--- config.mk ---
export PLATFORM = asap7
export DESIGN_NAME = ap_stage_sequencer_flat
export DESIGN_NICKNAME = d
export VERILOG_FILES = /design/src/rtl/ap_stage_sequencer_pkg.sv /design/src/rtl/ap_stage_sequencer_if.sv /design/src/rtl/ap_stage_sequencer_timer.sv /design/src/rtl/ap_stage_sequencer.sv /design/src/flat_wrapper.sv
export SDC_FILE = /design/constraint.sdc
export NUM_CORES = 1
export LEC_CHECK = 0
export BUFFER_PORTS_ARGS = -buffer_cell BUFx2_ASAP7_75t_R
export CAP_MARGIN = 25
export CORE_MARGIN = 3
export CORE_UTILIZATION = 61
export CORNER = TC
export CTS_BUF_LIST = BUFx8_ASAP7_75t_R BUFx16f_ASAP7_75t_R
export DETAILED_ROUTE_END_ITERATION = 10
export PLACE_DENSITY_LB_ADDON = 0.12
export SLEW_MARGIN = 20
export SYNTH_ARGS = -nofsm -noshare
export SYNTH_HDL_FRONTEND = slang
export SYNTH_SLANG_ARGS = --single-unit
--- constraint.sdc ---
# times in ps, capacitances in fF
create_clock -name ap_clk -period 530 [get_ports ap_clk]
set_input_delay 26.5 -clock ap_clk [delete_from_list [all_inputs] [get_ports ap_clk]]
set_output_delay 26.5 -clock ap_clk [all_outputs]
set_load 2 [all_outputs]
--- src/rtl/ap_stage_sequencer_pkg.sv ---
`default_nettype none
// ============================================================================
//  Module      : ap_seq_pkg
//  Description : Shared types and constants for the ap_ctrl stage sequencer:
//                FSM state encoding, latency statistic width and the stage
//                index type.
//  Revision    : 1.0 - initial release
// ============================================================================
package ap_seq_pkg;

    // Width of the per-stage latency counter and statistic registers.
    localparam int STAT_W = 32;

    // Stage index. Two bits, so a sequencer can chain at most four stages.
    typedef logic [1:0] stage_idx_t;

    typedef enum logic [2:0] {
        SEQ_IDLE      = 3'd0,
        SEQ_ISSUE     = 3'd1,
        SEQ_WAIT_DONE = 3'd2,
        SEQ_ADVANCE   = 3'd3,
        SEQ_FINISH    = 3'd4,
        SEQ_ERROR     = 3'd5
    } seq_state_e;

    // Plain vector encodings of the states for the state register.
    localparam logic [2:0] S_IDLE      = SEQ_IDLE;
    localparam logic [2:0] S_ISSUE     = SEQ_ISSUE;
    localparam logic [2:0] S_WAIT_DONE = SEQ_WAIT_DONE;
    localparam logic [2:0] S_ADVANCE   = SEQ_ADVANCE;
    localparam logic [2:0] S_FINISH    = SEQ_FINISH;
    localparam logic [2:0] S_ERROR     = SEQ_ERROR;

endpackage : ap_seq_pkg
`default_nettype wire

--- src/rtl/ap_stage_sequencer_if.sv ---
`default_nettype none
// ============================================================================
//  Module      : ap_stage_sequencer_if
//  Description : Bundle of the per-stage ap_ctrl handshake between the
//                sequencer (master) and the chained HLS stages (slave).
//                  stage_ap_start    master -> stage
//                  stage_ap_continue master -> stage
//                  stage_ap_ready    stage  -> master
//                  stage_ap_done     stage  -> master
//  Revision    : 1.0 - initial release
// ============================================================================
interface ap_stage_sequencer_if #(
    parameter int NUM_STAGES = 3
) ();

    logic [NUM_STAGES-1:0] stage_ap_start;
    logic [NUM_STAGES-1:0] stage_ap_continue;
    logic [NUM_STAGES-1:0] stage_ap_ready;
    logic [NUM_STAGES-1:0] stage_ap_done;

    modport master (
        output stage_ap_start,
        output stage_ap_continue,
        input  stage_ap_ready,
        input  stage_ap_done
    );

    modport slave (
        input  stage_ap_start,
        input  stage_ap_continue,
        output stage_ap_ready,
        output stage_ap_done
    );

endinterface : ap_stage_sequencer_if
`default_nettype wire

--- src/rtl/ap_stage_sequencer_timer.sv ---
`default_nettype none
// ============================================================================
//  Module      : ap_stage_timer
//  Description : Saturating per-stage latency counter with timeout compare.
//                  ap_clk, ap_rst_n : clock, async active-low reset
//                  clear            : load 1 (the edge entering the first
//                                     counted cycle)
//                  enable           : increment, saturating at all-ones
//                  count            : current latency in cycles
//                  timeout          : count has reached TIMEOUT_CYCLES
//  Revision    : 1.0 - initial release
// ============================================================================
module ap_stage_timer
    import ap_seq_pkg::*;
#(
    parameter int unsigned TIMEOUT_CYCLES = 1048576
) (
    input  logic              ap_clk,
    input  logic              ap_rst_n,
    input  logic              clear,
    input  logic              enable,
    output logic [STAT_W-1:0] count,
    output logic              timeout
);

    localparam logic [STAT_W-1:0] C_LIMIT = STAT_W'(TIMEOUT_CYCLES);
    localparam logic [STAT_W-1:0] C_MAX   = '1;

    logic [STAT_W-1:0] r_count;

    // Clearing loads 1 rather than 0 so that the first cycle of a stage
    // already reads as latency 1.
    always_ff @(posedge ap_clk or negedge ap_rst_n) begin
        if (!ap_rst_n) begin
            r_count <= '0;
        end else if (clear) begin
            r_count <= STAT_W'(1);
        end else if (enable && (r_count != C_MAX)) begin
            r_count <= r_count + STAT_W'(1);
        end
    end

    assign count   = r_count;
    assign timeout = (r_count >= C_LIMIT);

endmodule : ap_stage_timer
`default_nettype wire

--- src/rtl/ap_stage_sequencer.sv ---
`default_nettype none
// ============================================================================
//  Module      : ap_stage_sequencer
//  Description : Runs a chain of ap_ctrl HLS stages one after another,
//                measures each stage's start-to-done latency and aborts a
//                stage that exceeds TIMEOUT_CYCLES.
//                  ap_clk, ap_rst_n : clock, async active-low reset
//                  run_start        : request one pass over all stages
//                  run_busy         : pass in progress
//                  run_done         : one-cycle pulse at the end of a pass
//                  run_error        : sticky timeout flag
//                  err_stage        : stage that timed out
//                  stat_sel         : stage selected for latency readback
//                  stat_cycles      : last latency of stage stat_sel
//                  stg              : per-stage ap_ctrl handshake bundle
//  Revision    : 1.0 - initial release
// ============================================================================
module ap_stage_sequencer
    import ap_seq_pkg::*;
#(
    parameter int          NUM_STAGES     = 3,
    parameter int unsigned TIMEOUT_CYCLES = 1048576
) (
    input  logic                 ap_clk,
    input  logic                 ap_rst_n,
    input  logic                 run_start,
    output logic                 run_busy,
    output logic                 run_done,
    output logic                 run_error,
    output stage_idx_t           err_stage,
    input  stage_idx_t           stat_sel,
    output logic [STAT_W-1:0]    stat_cycles,
    ap_stage_sequencer_if.master stg
);

    localparam stage_idx_t C_LAST_IDX = stage_idx_t'(NUM_STAGES - 1);

    logic [2:0]            r_state;
    stage_idx_t            r_idx;
    logic                  r_run_error;
    stage_idx_t            r_err_stage;
    logic [STAT_W-1:0]     r_stat [NUM_STAGES];

    logic [NUM_STAGES-1:0] w_sel;
    logic                  w_in_stage;
    logic                  w_done_act;
    logic                  w_ready_act;
    logic                  w_enter_issue;
    logic                  w_last;
    logic [STAT_W-1:0]     w_count;
    logic                  w_timeout;

    // One-hot decode of the active stage; all handshake inputs are masked
    // with it so that other stages' ready/done cannot influence the FSM.
    always_comb begin
        w_sel = '0;
        for (int i = 0; i < NUM_STAGES; i++) begin
            if (r_idx == stage_idx_t'(i)) begin
                w_sel[i] = 1'b1;
            end
        end
    end

    assign w_in_stage    = (r_state == S_ISSUE) || (r_state == S_WAIT_DONE);
    assign w_done_act    = |(stg.stage_ap_done & w_sel);
    assign w_ready_act   = |(stg.stage_ap_ready & w_sel);
    assign w_last        = (r_idx == C_LAST_IDX);
    assign w_enter_issue = ((r_state == S_IDLE) && run_start) ||
                           ((r_state == S_ADVANCE) && !w_last);

    ap_stage_timer #(
        .TIMEOUT_CYCLES (TIMEOUT_CYCLES)
    ) u_timer (
        .ap_clk   (ap_clk),
        .ap_rst_n (ap_rst_n),
        .clear    (w_enter_issue),
        .enable   (w_in_stage),
        .count    (w_count),
        .timeout  (w_timeout)
    );

    // Done wins over timeout in the same cycle: the stage finished in time.
    // A done without a preceding ready implies the start was consumed.
    always_ff @(posedge ap_clk or negedge ap_rst_n) begin
        if (!ap_rst_n) begin
            r_state     <= S_IDLE;
            r_idx       <= '0;
            r_run_error <= 1'b0;
            r_err_stage <= '0;
        end else begin
            case (r_state)
                S_IDLE: begin
                    if (run_start) begin
                        r_idx       <= '0;
                        r_run_error <= 1'b0;
                        r_state     <= S_ISSUE;
                    end
                end
                S_ISSUE: begin
                    if (w_done_act) begin
                        r_state <= S_ADVANCE;
                    end else if (w_timeout) begin
                        r_run_error <= 1'b1;
                        r_err_stage <= r_idx;
                        r_state     <= S_ERROR;
                    end else if (w_ready_act) begin
                        r_state <= S_WAIT_DONE;
                    end
                end
                S_WAIT_DONE: begin
                    if (w_done_act) begin
                        r_state <= S_ADVANCE;
                    end else if (w_timeout) begin
                        r_run_error <= 1'b1;
                        r_err_stage <= r_idx;
                        r_state     <= S_ERROR;
                    end
                end
                S_ADVANCE: begin
                    if (w_last) begin
                        r_state <= S_FINISH;
                    end else begin
                        r_idx   <= r_idx + stage_idx_t'(1);
                        r_state <= S_ISSUE;
                    end
                end
                S_FINISH: r_state <= S_IDLE;
                S_ERROR:  r_state <= S_IDLE;
                default:  r_state <= S_IDLE;
            endcase
        end
    end

    // Latency of the active stage is captured in the cycle done is seen.
    always_ff @(posedge ap_clk or negedge ap_rst_n) begin
        if (!ap_rst_n) begin
            for (int i = 0; i < NUM_STAGES; i++) begin
                r_stat[i] <= '0;
            end
        end else begin
            for (int i = 0; i < NUM_STAGES; i++) begin
                if (w_in_stage && w_done_act && w_sel[i]) begin
                    r_stat[i] <= w_count;
                end
            end
        end
    end

    always_comb begin
        stat_cycles = '0;
        for (int i = 0; i < NUM_STAGES; i++) begin
            if (stat_sel == stage_idx_t'(i)) begin
                stat_cycles = r_stat[i];
            end
        end
    end

    // Outputs decode from state so that an asynchronous reset clears them
    // immediately; continue is a same-cycle acknowledge of the active done.
    assign stg.stage_ap_start    = (r_state == S_ISSUE) ? w_sel : '0;
    assign stg.stage_ap_continue = w_in_stage ? (stg.stage_ap_done & w_sel) : '0;

    assign run_busy  = (r_state != S_IDLE);
    assign run_done  = (r_state == S_FINISH);
    assign run_error = r_run_error;
    assign err_stage = r_err_stage;

endmodule : ap_stage_sequencer
`default_nettype wire

--- src/flat_wrapper.sv ---
// flat-port wrapper written by rule: the top's interface ports become plain ports
module ap_stage_sequencer_flat import ap_seq_pkg::*;
#(
    parameter int          NUM_STAGES     = 3,
    parameter int unsigned TIMEOUT_CYCLES = 1048576
)
  (ap_clk, ap_rst_n, run_start, run_busy, run_done, run_error, err_stage, stat_sel, stat_cycles, stg_stage_ap_start, stg_stage_ap_continue, stg_stage_ap_ready, stg_stage_ap_done);
  ap_stage_sequencer_if #(.NUM_STAGES(NUM_STAGES)) stg_i ();
  input  logic ap_clk;
  input  logic ap_rst_n;
  input  logic run_start;
  output logic run_busy;
  output logic run_done;
  output logic run_error;
  output stage_idx_t err_stage;
  input  stage_idx_t stat_sel;
  output logic [STAT_W-1:0] stat_cycles;
  output wire logic [$bits(stg_i.stage_ap_start)-1:0] stg_stage_ap_start;
  output wire logic [$bits(stg_i.stage_ap_continue)-1:0] stg_stage_ap_continue;
  input wire logic [$bits(stg_i.stage_ap_ready)-1:0] stg_stage_ap_ready;
  input wire logic [$bits(stg_i.stage_ap_done)-1:0] stg_stage_ap_done;
  assign stg_stage_ap_start = stg_i.stage_ap_start;
  assign stg_stage_ap_continue = stg_i.stage_ap_continue;
  assign stg_i.stage_ap_ready = stg_stage_ap_ready;
  assign stg_i.stage_ap_done = stg_stage_ap_done;
  ap_stage_sequencer #(.NUM_STAGES(NUM_STAGES), .TIMEOUT_CYCLES(TIMEOUT_CYCLES)) u_core (.ap_clk(ap_clk), .ap_rst_n(ap_rst_n), .run_start(run_start), .run_busy(run_busy), .run_done(run_done), .run_error(run_error), .err_stage(err_stage), .stat_sel(stat_sel), .stat_cycles(stat_cycles), .stg(stg_i));
endmodule
==> impl_results.md, run 1 <==
* Starting DRC count in detailed routing at 160
* WS Path Type: flop to primary output
* Arithmetic-cell share of the synthesized area counting full adders, half adders and majority gates at 0%
* Outcome: finished, final reports clean
* Worst Tran Pin Value at around 190 ps
* Via count of the first global-routing pass at around 6700
* Post-CTS Setup Bufs at 0
* Routed vias at roughly 7300
* Post-route clock period utilization at between 80% and 90%
* Max-Cap Viols at 0
* Count of distinct cell types in the synthesized netlist at 29
* Chip Width at 19.1 um
* Worst setup EP type: primary output
* Most common flop cell mapped by yosys: DFFASRHQNx1_ASAP7_75t_R
* Maximum number of pins on one net before global-route repair at 99
* Cell chosen for the clock root: BUFx8_ASAP7_75t_R
* Sequential-to-total area share from yosys stat at 49.5%
* # rows at 47
* Number of remaining DRC errors at 0
* Compound-Gate Fraction of Synth Area at 23.6%
* Non-filler cells, final at just under 1000
* End of the worst register-to-register path: u_core.u_timer.count[23]
* Crit-path max FO at 16
* Tightest slew margin relative to the limit at 40.5%
* Filler Cell Count at 806
* Number of buffers created by CTS at 17
* Crit path time final at between 400 and 500 ps
* Setup repair after global routing missed its margin: no
* Sinks on Clock Net at around 140
* R2R cell count at 6
* Worst reg2reg setup slack at between 100 and 150 ps
* Number of port buffers at 53
* TritonRoute pass-1 iters at 5
* Worst hold slack at 7.73 ps
* Total Nets Final at 873
* Final Skew at 9.26 ps
* Clock-pin slew on the worst setup and hold paths at 12 ps
* Pwr dens at between 10000 and 15000 mW/mm2
* Yosys warning count at 1
* Share of the core filled with cells in the final layout at around three quarters
* Setup violators final at 0
* Leak Pwr at between 80 and 90 nW
* Data required time of the critical path at roughly 500 ps
* Insertion delay of the later-clocked pin in the worst-skew pair at roughly 80 ps
* Launch point of the critical path: u_core.r_state[1]
* Count of placed standard cells including taps at roughly 930
* Diodes inserted at 0
* Share of the synthesized area in the top cell type at approximately 49%
* Full die area at around 360 um2
* Area Overhead vs Synth at 17.1%
* Remaining number of nets flagged by the antenna check after routing at 0
* Highest ir drop seen on vdd at roughly 4200 uV
* Upper clock frequency limit at ~2200 MHz
* FFs w/ async S/R, synth at 100%
* Xor-xnor portion of the synthesized cell area at between 1 and 1.5%
* Total track usage at between 7 and 8%
* Initial standard-cell utilization of the core at a little over three fifths
* Cell count after synthesis at a little under 700
* Critical Path AT at between 400 and 500 ps
* Number of storage elements in the synthesis netlist at 136
* Max H-tree Level at 4
* Deepest clock path buffer count at 2
* Synth top cells by count: 136 x DFFASRHQNx1_ASAP7_75t_R, 90 x AND2x2_ASAP7_75t_R, 61 x OA21x2_ASAP7_75t_R
* HPWL reported at the end of detailed placement at around 1500 um
* Hold violation count in the final report at 0
* Worst Setup Start Kind: flop
* Post-detailed-route via-to-cell ratio at roughly 7.5
* Final Max Tran Viols at 0
* Placeable core region at roughly 170 um2
* Worst min path class: primary input to async pin
* Dominant combinational cell family by area after synthesis: compound AO/OA/AOI/OAI gates
* RR Startpoint: u_core.u_timer.count[3]
* Most numerous cell in the Yosys netlist: DFFASRHQNx1_ASAP7_75t_R
* Synthesized area at about 100 um2
* Fin Setup TNS at 0 ps
* CTS tree: built
* Wire length of the first global-routing pass at between 3000 and 4000 um
* I/O pin count at 54
* Average wire per cell in the routed design at between 2 and 2.5 um
* Dominant cells by area after synthesis: DFFASRHQNx1_ASAP7_75t_R 49%, AND2x2_ASAP7_75t_R 7.6%, OA21x2_ASAP7_75t_R 6.0%
* Library cell occupying the most area in the post-synthesis netlist: DFFASRHQNx1_ASAP7_75t_R
* Share of cells above drive strength 1 at about a third
* Weighted congestion at the end of routability-driven global placement at 0.566
* Post-Syn Area per Cell at ~0.15 um2
* Gr ovfl total at 0
* Post-synthesis share of cell area spent on and, or, nand and nor gates at between 20% and 30%
* Die Ht at ~19 um
* Aggregate routed wire length at between 2000 and 2500 um
* Total chip power at about 1.6 mW
worst max-delay path: stages (launching register included):
cell,delay [ps]
DFFASRHQNx1_ASAP7_75t_R,93
XOR2x2_ASAP7_75t_R,52
NAND2x1_ASAP7_75t_R,36
OR4x1_ASAP7_75t_R,52
INVx1_ASAP7_75t_R,66
BUFx2_ASAP7_75t_R,44
metrics by stage:
step / setup WS, ps / cell area (um2)
2_1_floorplan: 145 / 110
3_3_place_gp: 122 / 114
3_5_place_dp: 116 / 114
4_1_cts: 79.1 / 121
5_1_grt: 58.0 / 122
6_report: 75.6 / 122
registers in the layout (all words and copies together) (netlist names):
name / flops
u_core.err_stage: 2
u_core.r_stat: 96
u_core.r_idx: 2
u_core.r_state: 3
u_core.u_timer.count: 32
u_core.run_error: 1
timing repair:
action / 4_1_cts / 5_1_grt
endpoints found under the hold margin: 6 / 27
hold buffers: 2 / 2
resized for setup: 0 / 0
routing by layer:
metal  vias up  wire length (um)  track usage, %
M1        2592                 -               -
M2        4113               727            15.6
M3         537              1170            15.7
M4          51               260            2.37
M5           0                34            1.22
M6           0                 0               0
M7           -                 0               0
cells by family (layout without fill, tap and decap cells):
kind of cell	count (synthesis)	count (layout)
compound gates	219	219
xor+xnor	9	9
buf+inv	80	135
flops	136	136
other cells	1	136
simple gates	240	240
power by group:
| group | leakage (nW) | internal [mW] | switching, mW |
|---|---|---|---|
| Sequential | 23.3 | 0.472 | 0.114 |
| Combinational | 52.1 | 0.320 | 0.327 |
| Clock | 10.1 | 0.240 | 0.139 |
| Total | 85.6 | 1.03 | 0.580 |
cells in the final DEF, fill, tap and decap left out, drive strengths merged:
cell type / count
AO32: 2
INV: 48
OA211: 10
OR2: 6
OAI22: 32
AO21: 48
OA21: 61
XNOR2: 4
NOR2: 14
AND5: 3
OAI21: 9
OR3: 18
OR4: 12
AO221: 6
NAND2: 59
XOR2: 5
DFFASRHQN: 136
OR5: 5
AOI21: 48
AND4: 8
AND2: 90
NOR3: 3
AOI221: 2
BUF: 87
AO22: 1
AND3: 22
TIEHI: 136
final cells by class:
type | instances | area (um2) | area share (%)
multi-input cells | 468 | 47.7 | 39.1
repair buffers | 67 | 5.70 | 4.67
clock inverters | 12 | 0.904 | 0.741
inverters | 36 | 1.57 | 1.29
well taps | 94 | 2.74 | 2.25
flip-flops and latches | 136 | 51.6 | 42.3
clock buffers | 20 | 5.83 | 4.78
tie cells | 136 | 5.95 | 4.88
worst max path at each step:
| stage | to |
|---|---|
| after floorplan | u_core.u_timer.count[27] |
| after global placement | u_core.u_timer.count[23] |
| after detailed placement | u_core.u_timer.count[23] |
| after CTS | stg_stage_ap_continue[1] |
| after global routing | stg_stage_ap_continue[1] |
| final | stg_stage_ap_continue[1] |
Note: power is estimated with default switching activity, not from simulation.
==> inputs of run 2 (changes only) <==
--- a/config.mk
+++ b/config.mk
@@ -5,6 +5,7 @@
 export SDC_FILE = /design/constraint.sdc
 export NUM_CORES = 1
 export LEC_CHECK = 0
+export ABC_AREA = 1
 export BUFFER_PORTS_ARGS = -buffer_cell BUFx2_ASAP7_75t_R
 export CAP_MARGIN = 25
 export CORE_MARGIN = 3
@@ -13,7 +14,8 @@
 export CTS_BUF_LIST = BUFx8_ASAP7_75t_R BUFx16f_ASAP7_75t_R
 export DETAILED_ROUTE_END_ITERATION = 10
 export PLACE_DENSITY_LB_ADDON = 0.12
-export SLEW_MARGIN = 20
+export SKIP_LAST_GASP = 1
+export SLEW_MARGIN = 30
 export SYNTH_ARGS = -nofsm -noshare
 export SYNTH_HDL_FRONTEND = slang
 export SYNTH_SLANG_ARGS = --single-unit
==> run 2 against run 1 <==
  * Sequential share of layout area decreased by 3.9 points
  * Clock skew increased by 4.1 ps
  * Combinational power decreased by 4.5%
  * Wire length increased by 4.4%
  * Area after synthesis increased by 12%
  * Clock-buffer cell count unchanged
  * Flip-flop and latch count unchanged
  * Power decreased by 5.5%
  * First-iteration DRC count increased by 21%
  * Utilization decreased by 1.5 points
  * Critical endpoint is now u_core.r_stat[6]
==> impl_results.md, run 2 <==
* RR Startpoint: u_core.r_state[2]
* Dominant combinational cell family by area after synthesis: simple AND/OR/NAND/NOR gates
* Fin Setup TNS at 0 ps
* End of the worst register-to-register path: u_core.r_stat[6]
* I/O pin count at 54
* Sinks on Clock Net at 136
* Via count of the first global-routing pass at 7048
* Max H-tree Level at 4
* Post-synthesis share of cell area spent on and, or, nand and nor gates at 26.2%
* Total track usage at ~7.2%
* Top reg by flops: u_core.r_stat
* Max reg flops at between 90 and 100
* Cell Chain, Critical Path: NAND2x1, NOR2x1, NOR2x2, NOR2x1, BUFx10, NOR2x1, AO21x1
* Wire length of the first global-routing pass at 3650 um
* Full die area at 393 um2
* Library cell occupying the most area in the post-synthesis netlist: DFFASRHQNx1_ASAP7_75t_R
* Highest ir drop seen on vdd at ~3600 uV
* Xor-xnor portion of the synthesized cell area at under 10%
* Number of hold buffers added after cts at 5
* Aggregate routed wire length at 2290 um
* Worst min path class: primary input to async pin
* Compound-Gate Fraction of Synth Area at about 17%
* Pwr dens at between 10000 and 15000 mW/mm2
* Remaining number of nets flagged by the antenna check after routing at 0
* Most numerous cell in the Yosys netlist: NOR2x1_ASAP7_75t_R
* Final Skew at around 13 ps
* Average wire per cell in the routed design at between 1.5 and 2 um
* Post-CTS Setup Bufs at 0
* Die Ht at just under 20 um
* Filler Cell Count at a little under 1000
* Total area of multi-input combinational cells at roughly 54 um2
* Cell count after synthesis at between 800 and 900
* Crit path time final at 398 ps
* Deepest clock path buffer count at 2
* Leak Pwr at between 90 and 100 nW
* Routed vias at between 7000 and 8000
* Arithmetic-cell share of the synthesized area counting full adders, half adders and majority gates at 0%
* Chip Width at 19.8 um
* Number of buffers created by CTS at 17
* R2R cell count at 7
* Area Overhead vs Synth at 15.5%
* Initial standard-cell utilization of the core at approximately 63%
* Placeable core region at 186 um2
* Crit-path max FO at 52
* Cell chosen for the clock root: BUFx8_ASAP7_75t_R
* Sequential-to-total area share from yosys stat at approximately 44%
* Worst reg2reg setup slack at 132 ps
* WL M4 at around 260 um
* Critical Path AT at 452 ps
* Insertion delay of the later-clocked pin in the worst-skew pair at between 80 and 90 ps
* Count of distinct cell types in the synthesized netlist at 27
* Worst Tran Pin Value at 146 ps
* Post-CTS resize count at 0
* FFs w/ async S/R, synth at 100%
* Worst setup EP type: flop
* Number of remaining DRC errors at 0
* Delay of the slowest cell on the worst path at 70 ps
* Gr ovfl total at 0
* Outcome: finished, final reports clean
* Slowest cell on the critical path: DFFASRHQNx1_ASAP7_75t_R
* Clock-pin slew on the worst setup and hold paths at ~13 ps
* M3 routed wirelength at ~1100 um
* Hold violation count in the final report at 0
* Weighted congestion at the end of routability-driven global placement at around 0.55
* Maximum number of pins on one net before global-route repair at 66
* WS Path Type: flop to flop
* Worst Setup Start Kind: flop
* Cell type with the highest occurrence count on the critical path: NOR2x1_ASAP7_75t_R
* FF/Latch Area at approximately 52 um2
* Synthesized area at 116 um2
* Top library cells by usage in the layout, fill and taps aside: 168 x NOR2x1_ASAP7_75t_R, 152 x INVx1_ASAP7_75t_R, 136 x DFFASRHQNx1_ASAP7_75t_R, 136 x TIEHIx1_ASAP7_75t_R, 100 x AO21x1_ASAP7_75t_R
* Number of port buffers at 53
* Final instance area at ~130 um2
* Data required time of the critical path at between 500 and 600 ps
* Total chip power at 1.52 mW
* Final Max Tran Viols at 0
* TritonRoute pass-1 iters at 4
* Post-Syn Area per Cell at ~0.13 um2
* Setup repair after global routing missed its margin: no
* Routed length on M2 at 878 um
* Area after DPL at roughly 130 um2
* Share of the synthesized area in the top cell type at ~44%
* Total Nets Final at 1066
* Max-Cap Viols at 0
* CTS tree: built
* Synth top cells by count: 168 x NOR2x1_ASAP7_75t_R, 152 x INVx1_ASAP7_75t_R, 136 x DFFASRHQNx1_ASAP7_75t_R
* Share of cells above drive strength 1 at ~15%
* Yosys warning count at 1
* # rows at 50
* Number of storage elements in the synthesis netlist at approximately 140
* Starting DRC count in detailed routing at roughly 190
* Post-route clock period utilization at between 70% and 80%
* Most common cell after layout, fill and taps aside: NOR2x1_ASAP7_75t_R
* HPWL reported at the end of detailed placement at ~1600 um
* Dominant cells by area after synthesis: DFFASRHQNx1_ASAP7_75t_R 44%, NOR2x1_ASAP7_75t_R 13%, AO21x1_ASAP7_75t_R 7.5%
* Tightest slew margin relative to the limit at a little over half
* Most common flop cell mapped by yosys: DFFASRHQNx1_ASAP7_75t_R
* Post-detailed-route via-to-cell ratio at between 6 and 7
* Diodes inserted at 0
* Upper clock frequency limit at around 2500 MHz
* Setup violators final at 0
## run 2: changes by cell type in the layout (fill, tap and decap cells not counted), sizes merged, moves of 32 or more
cell and delta:
OA21 -54, AO21 +52, AND2 -78, INV +116, NOR2 +163, AOI21 -37
OAI22 -32
## run 2: per-layer routing
metal / global-route usage (%) / vias to the layer above / share of wire (%)
M2: 17.5 / 4325 / 38
M1: - / 2975 / -
M5: 1.39 / 0 / 2.1
M7: 0 / - / 0
M6: 0 / 0 / 0
M3: 14.0 / 512 / 48
M4: 1.87 / 57 / 11
## run 2: per-stage QoR
stage	setup WS, ps	utilization, %	cells	hold WS, ps
2_1_floorplan	225	-	1012	5.34
3_3_place_gp	154	67.8	1125	59.0
3_5_place_dp	148	68.4	1129	46.8
4_1_cts	140	72.2	1165	5.24
5_1_grt	124	72.4	1167	5.65
6_report	132	72.4	1167	4.67
## run 2: how the worst max path moves through the flow
stage | start | end | slack (ps) | depth (start not counted)
2_1_floorplan | u_core.u_timer.count[15] | u_core.u_timer.count[20] | 225 | 9
3_3_place_gp | u_core.u_timer.count[0] | u_core.u_timer.count[0] | 154 | 9
3_5_place_dp | u_core.u_timer.count[0] | u_core.u_timer.count[0] | 148 | 9
4_1_cts | u_core.r_state[2] | stg_stage_ap_continue[0] | 140 | 6
5_1_grt | u_core.u_timer.count[12] | u_core.u_timer.count[4] | 124 | 9
6_report | u_core.r_state[2] | u_core.r_stat[6] | 132 | 7
## run 2: logic make-up (layout without fill, tap and decap cells)
logic type      count (synthesis)  in the layout
flops                         136            136
simple gates                  329            329
buf+inv                       200            255
other cells                     1            136
compound gates                187            187
xor+xnor                       24             24
## run 2: area by class of cell
| cell class | count | area share [%] |
|---|---|---|
| Multi-Input combinational cell | 540 | 40.2 |
| Sequential cell | 136 | 38.3 |
| Inverter | 153 | 4.99 |
| Timing Repair Buffer | 71 | 4.88 |
| Tie cell | 136 | 4.42 |
| Clock buffer | 20 | 4.34 |
| Tap cell | 100 | 2.17 |
| Clock inverter | 11 | 0.661 |
## run 2: where the power goes
| part | internal, mW | switching, mW | leakage [nW] |
|---|---|---|---|
| Sequential | 0.426 | 0.0983 | 22.5 |
| Clock | 0.240 | 0.142 | 10.1 |
| Combinational | 0.267 | 0.351 | 58.8 |
## run 2: critical path, delay by kind of cell (launching register included)
kind	cells	cell delay [ps]
flip-flops	1	70
buffers and inverters	1	56
AND/OR/NAND/NOR	5	183
AO/OA/AOI/OAI	1	20
==> inputs of run 3 (changes only) <==
--- a/config.mk
+++ b/config.mk
@@ -9,7 +9,7 @@
 export BUFFER_PORTS_ARGS = -buffer_cell BUFx2_ASAP7_75t_R
 export CAP_MARGIN = 25
 export CORE_MARGIN = 3
-export CORE_UTILIZATION = 61
+export CORE_UTILIZATION = 56
 export CORNER = TC
 export CTS_BUF_LIST = BUFx8_ASAP7_75t_R BUFx16f_ASAP7_75t_R
 export DETAILED_ROUTE_END_ITERATION = 10
==> constraint.sdc (replaced) <==
# times in ps, capacitances in fF
create_clock -name ap_clk -period 360 [get_ports ap_clk]
set_input_delay 18 -clock ap_clk [delete_from_list [all_inputs] [get_ports ap_clk]]
set_output_delay 18 -clock ap_clk [all_outputs]
set_load 2 [all_outputs]
==> run 3 against run 2 <==
  * Sequential power rose by 45%
  * Wire length is 2.5% higher
  * Combinational power grew 58%
  * Largest cell class unchanged
  * Power rose by 49%
  * Die area up 6.2%
  * Worst hold slack worse by 3.7 ps
  * Non-clock buffer count rose by 35
  * Global-route usage shrank 0.24 points
  * Flip-flop and latch count did not move
  * Cell area increased by 2.0%
==> impl_results.md, run 3 (synthesized netlist as in run 2, its figures left out) <==
* Share of cells above drive strength 1 at between 10% and 20%
* Leak Pwr at 97.4 nW
* Post-route clock period utilization at ~96%
* Tightest slew margin relative to the limit at between 40% and 50%
* TritonRoute pass-1 iters at 4
* Wire length of the first global-routing pass at about 3700 um
* Critical Path AT at 327 ps
* WS Path Type: flop to primary output
* Max-Cap Viols at 0
* Routed vias at roughly 8000
* Number of buffers created by CTS at 17
* Remaining number of nets flagged by the antenna check after routing at 0
* Crit-path max FO at 15
* Highest ir drop seen on vdd at about 5700 uV
* Weighted congestion at the end of routability-driven global placement at around 0.56
* Total track usage at about 6.9%
* Cell type with the highest occurrence count on the critical path: NOR2x2_ASAP7_75t_R
* Delay of the slowest cell on the worst path at roughly 70 ps
* Filler Cell Count at roughly 1100
* Deepest clock path buffer count at 2
* Worst min path class: primary input to async pin
* Aggregate routed wire length at 2350 um
* Crit path time final at 345 ps
* Uppermost layer routed: M5
* Top library cells by usage in the layout, fill and taps aside: 164 x NOR2x1_ASAP7_75t_R, 155 x INVx1_ASAP7_75t_R, 136 x DFFASRHQNx1_ASAP7_75t_R, 136 x TIEHIx1_ASAP7_75t_R, 100 x AO21x1_ASAP7_75t_R
* Max reg flops at 96
* Die Ht at roughly 20 um
* Maximum number of pins on one net before global-route repair at 68
* I/O pin count at 54
* Outcome: finished, final reports clean
* Data required time of the critical path at around 340 ps
* Setup repair after global routing missed its margin: no
* Clock-pin slew on the worst setup and hold paths at 12 ps
* Fin Setup TNS at 0 ps
* Worst setup EP type: primary output
* Sinks on Clock Net at about 140
* Full die area at 417 um2
* Gr ovfl total at 0
* Most common cell after layout, fill and taps aside: NOR2x1_ASAP7_75t_R
* Cell chosen for the clock root: BUFx8_ASAP7_75t_R
* Average wire per cell in the routed design at a little under 2 um
* Initial standard-cell utilization of the core at 57.8%
* Max H-tree Level at 4
* Placeable core region at roughly 200 um2
* WL M4 at roughly 240 um
* Pwr dens at around 17000 mW/mm2
* Worst hold slack at around 0.96 ps
* Starting DRC count in detailed routing at between 200 and 250
* Setup violators final at 0
* Worst Tran Pin Value at ~170 ps
* Number of port buffers at 53
* Insertion delay of the later-clocked pin in the worst-skew pair at just under 80 ps
* Via count of the first global-routing pass at slightly above 7000
* Number of remaining DRC errors at 0
* Final Skew at around 6 ps
* HPWL reported at the end of detailed placement at 1750 um
* Slowest cell on the critical path: DFFASRHQNx1_ASAP7_75t_R
* Cell Chain, Critical Path: INVx1, AND3x2, NOR2x2, NOR2x2, BUFx6f, BUFx2
* M3 routed wirelength at roughly 1200 um
* Final Max Tran Viols at 0
* # rows at between 50 and 60
* Chip Width at 20.4 um
* CTS tree: built
* Top reg by flops: u_core.r_stat
* Routed length on M2 at between 900 and 1000 um
* Diodes inserted at 0
* Area Overhead vs Synth at 17.8%
* Post-detailed-route via-to-cell ratio at between 6 and 7
* Total Nets Final at about 1100
* Worst Setup Start Kind: flop
* Hold violation count in the final report at 0
* Upper clock frequency limit at 2900 MHz
## run 3: stage by stage
stage / util, % / total power, mW / instances / setup WS [ps] / instance area (um2)
floorplan: - / 1.56 / 1012 / 55.1 / 122
global placement: 64.3 / 1.72 / 1165 / 44.5 / 130
detailed placement: 64.3 / 1.72 / 1165 / 40.3 / 130
CTS: 67.8 / 2.28 / 1201 / 0.309 / 137
global route: 68.1 / 2.36 / 1205 / 5.66 / 137
finish: 68.1 / 2.27 / 1205 / 15.0 / 137
## run 3: power breakdown
group | internal (mW) | total, mW | switching, mW
Sequential | 0.627 | 0.758 | 0.131
Clock | 0.340 | 0.538 | 0.198
Combinational | 0.431 | 0.977 | 0.546
## run 3: worst max-delay path, delay by kind of cell, from the launching register on
kind / cells / cell delay (ps)
DFF: 1 / 72
and+or+nand+nor: 3 / 95
buffers and inverters: 3 / 79
## run 3: area by class of cell
type / count / area [um2] / share of cell area (%)
clock buffers: 19 / 5.66 / 4.12
clock inverters: 11 / 0.729 / 0.531
inverters: 153 / 6.71 / 4.89
multi-input cells: 540 / 54.4 / 39.6
flip-flops and latches: 136 / 51.6 / 37.6
well taps: 104 / 3.03 / 2.21
tie cells: 136 / 5.95 / 4.33
repair buffers: 106 / 9.21 / 6.71
## run 3: path summary, 6_finish.rpt
check,from,to,slack (ps),cells after the start
max,u_core.r_state[0],stg_stage_ap_continue[0],15,6
min,ap_rst_n,u_core.u_timer.count[24],1,4
max reg2reg,u_core.u_timer.count[2],u_core.u_timer.count[22],34,9
min reg2reg,u_core.run_error,u_core.run_error,60,1
min in group ap_clk,stg_stage_ap_done[1],u_core.r_stat[59],4,4
max in group asynchronous,ap_rst_n,u_core.r_stat[39],283,4
## run 3: what timing repair did
action                                 in CTS  in global routing
hold buffers                                5                  0
endpoints found under the hold margin      40                  0
pin swaps                                   1                  2
gates resized for setup                     5                  3
setup endpoints to repair                   3                  3
setup buffers                               1                  4
## run 3: per-layer routing
layer	vias to the layer above	global-route usage [%]
M7	-	0
M6	0	0
M5	0	1.52
M4	60	1.60
M3	472	13.8
M2	4345	16.6
M1	3045	-
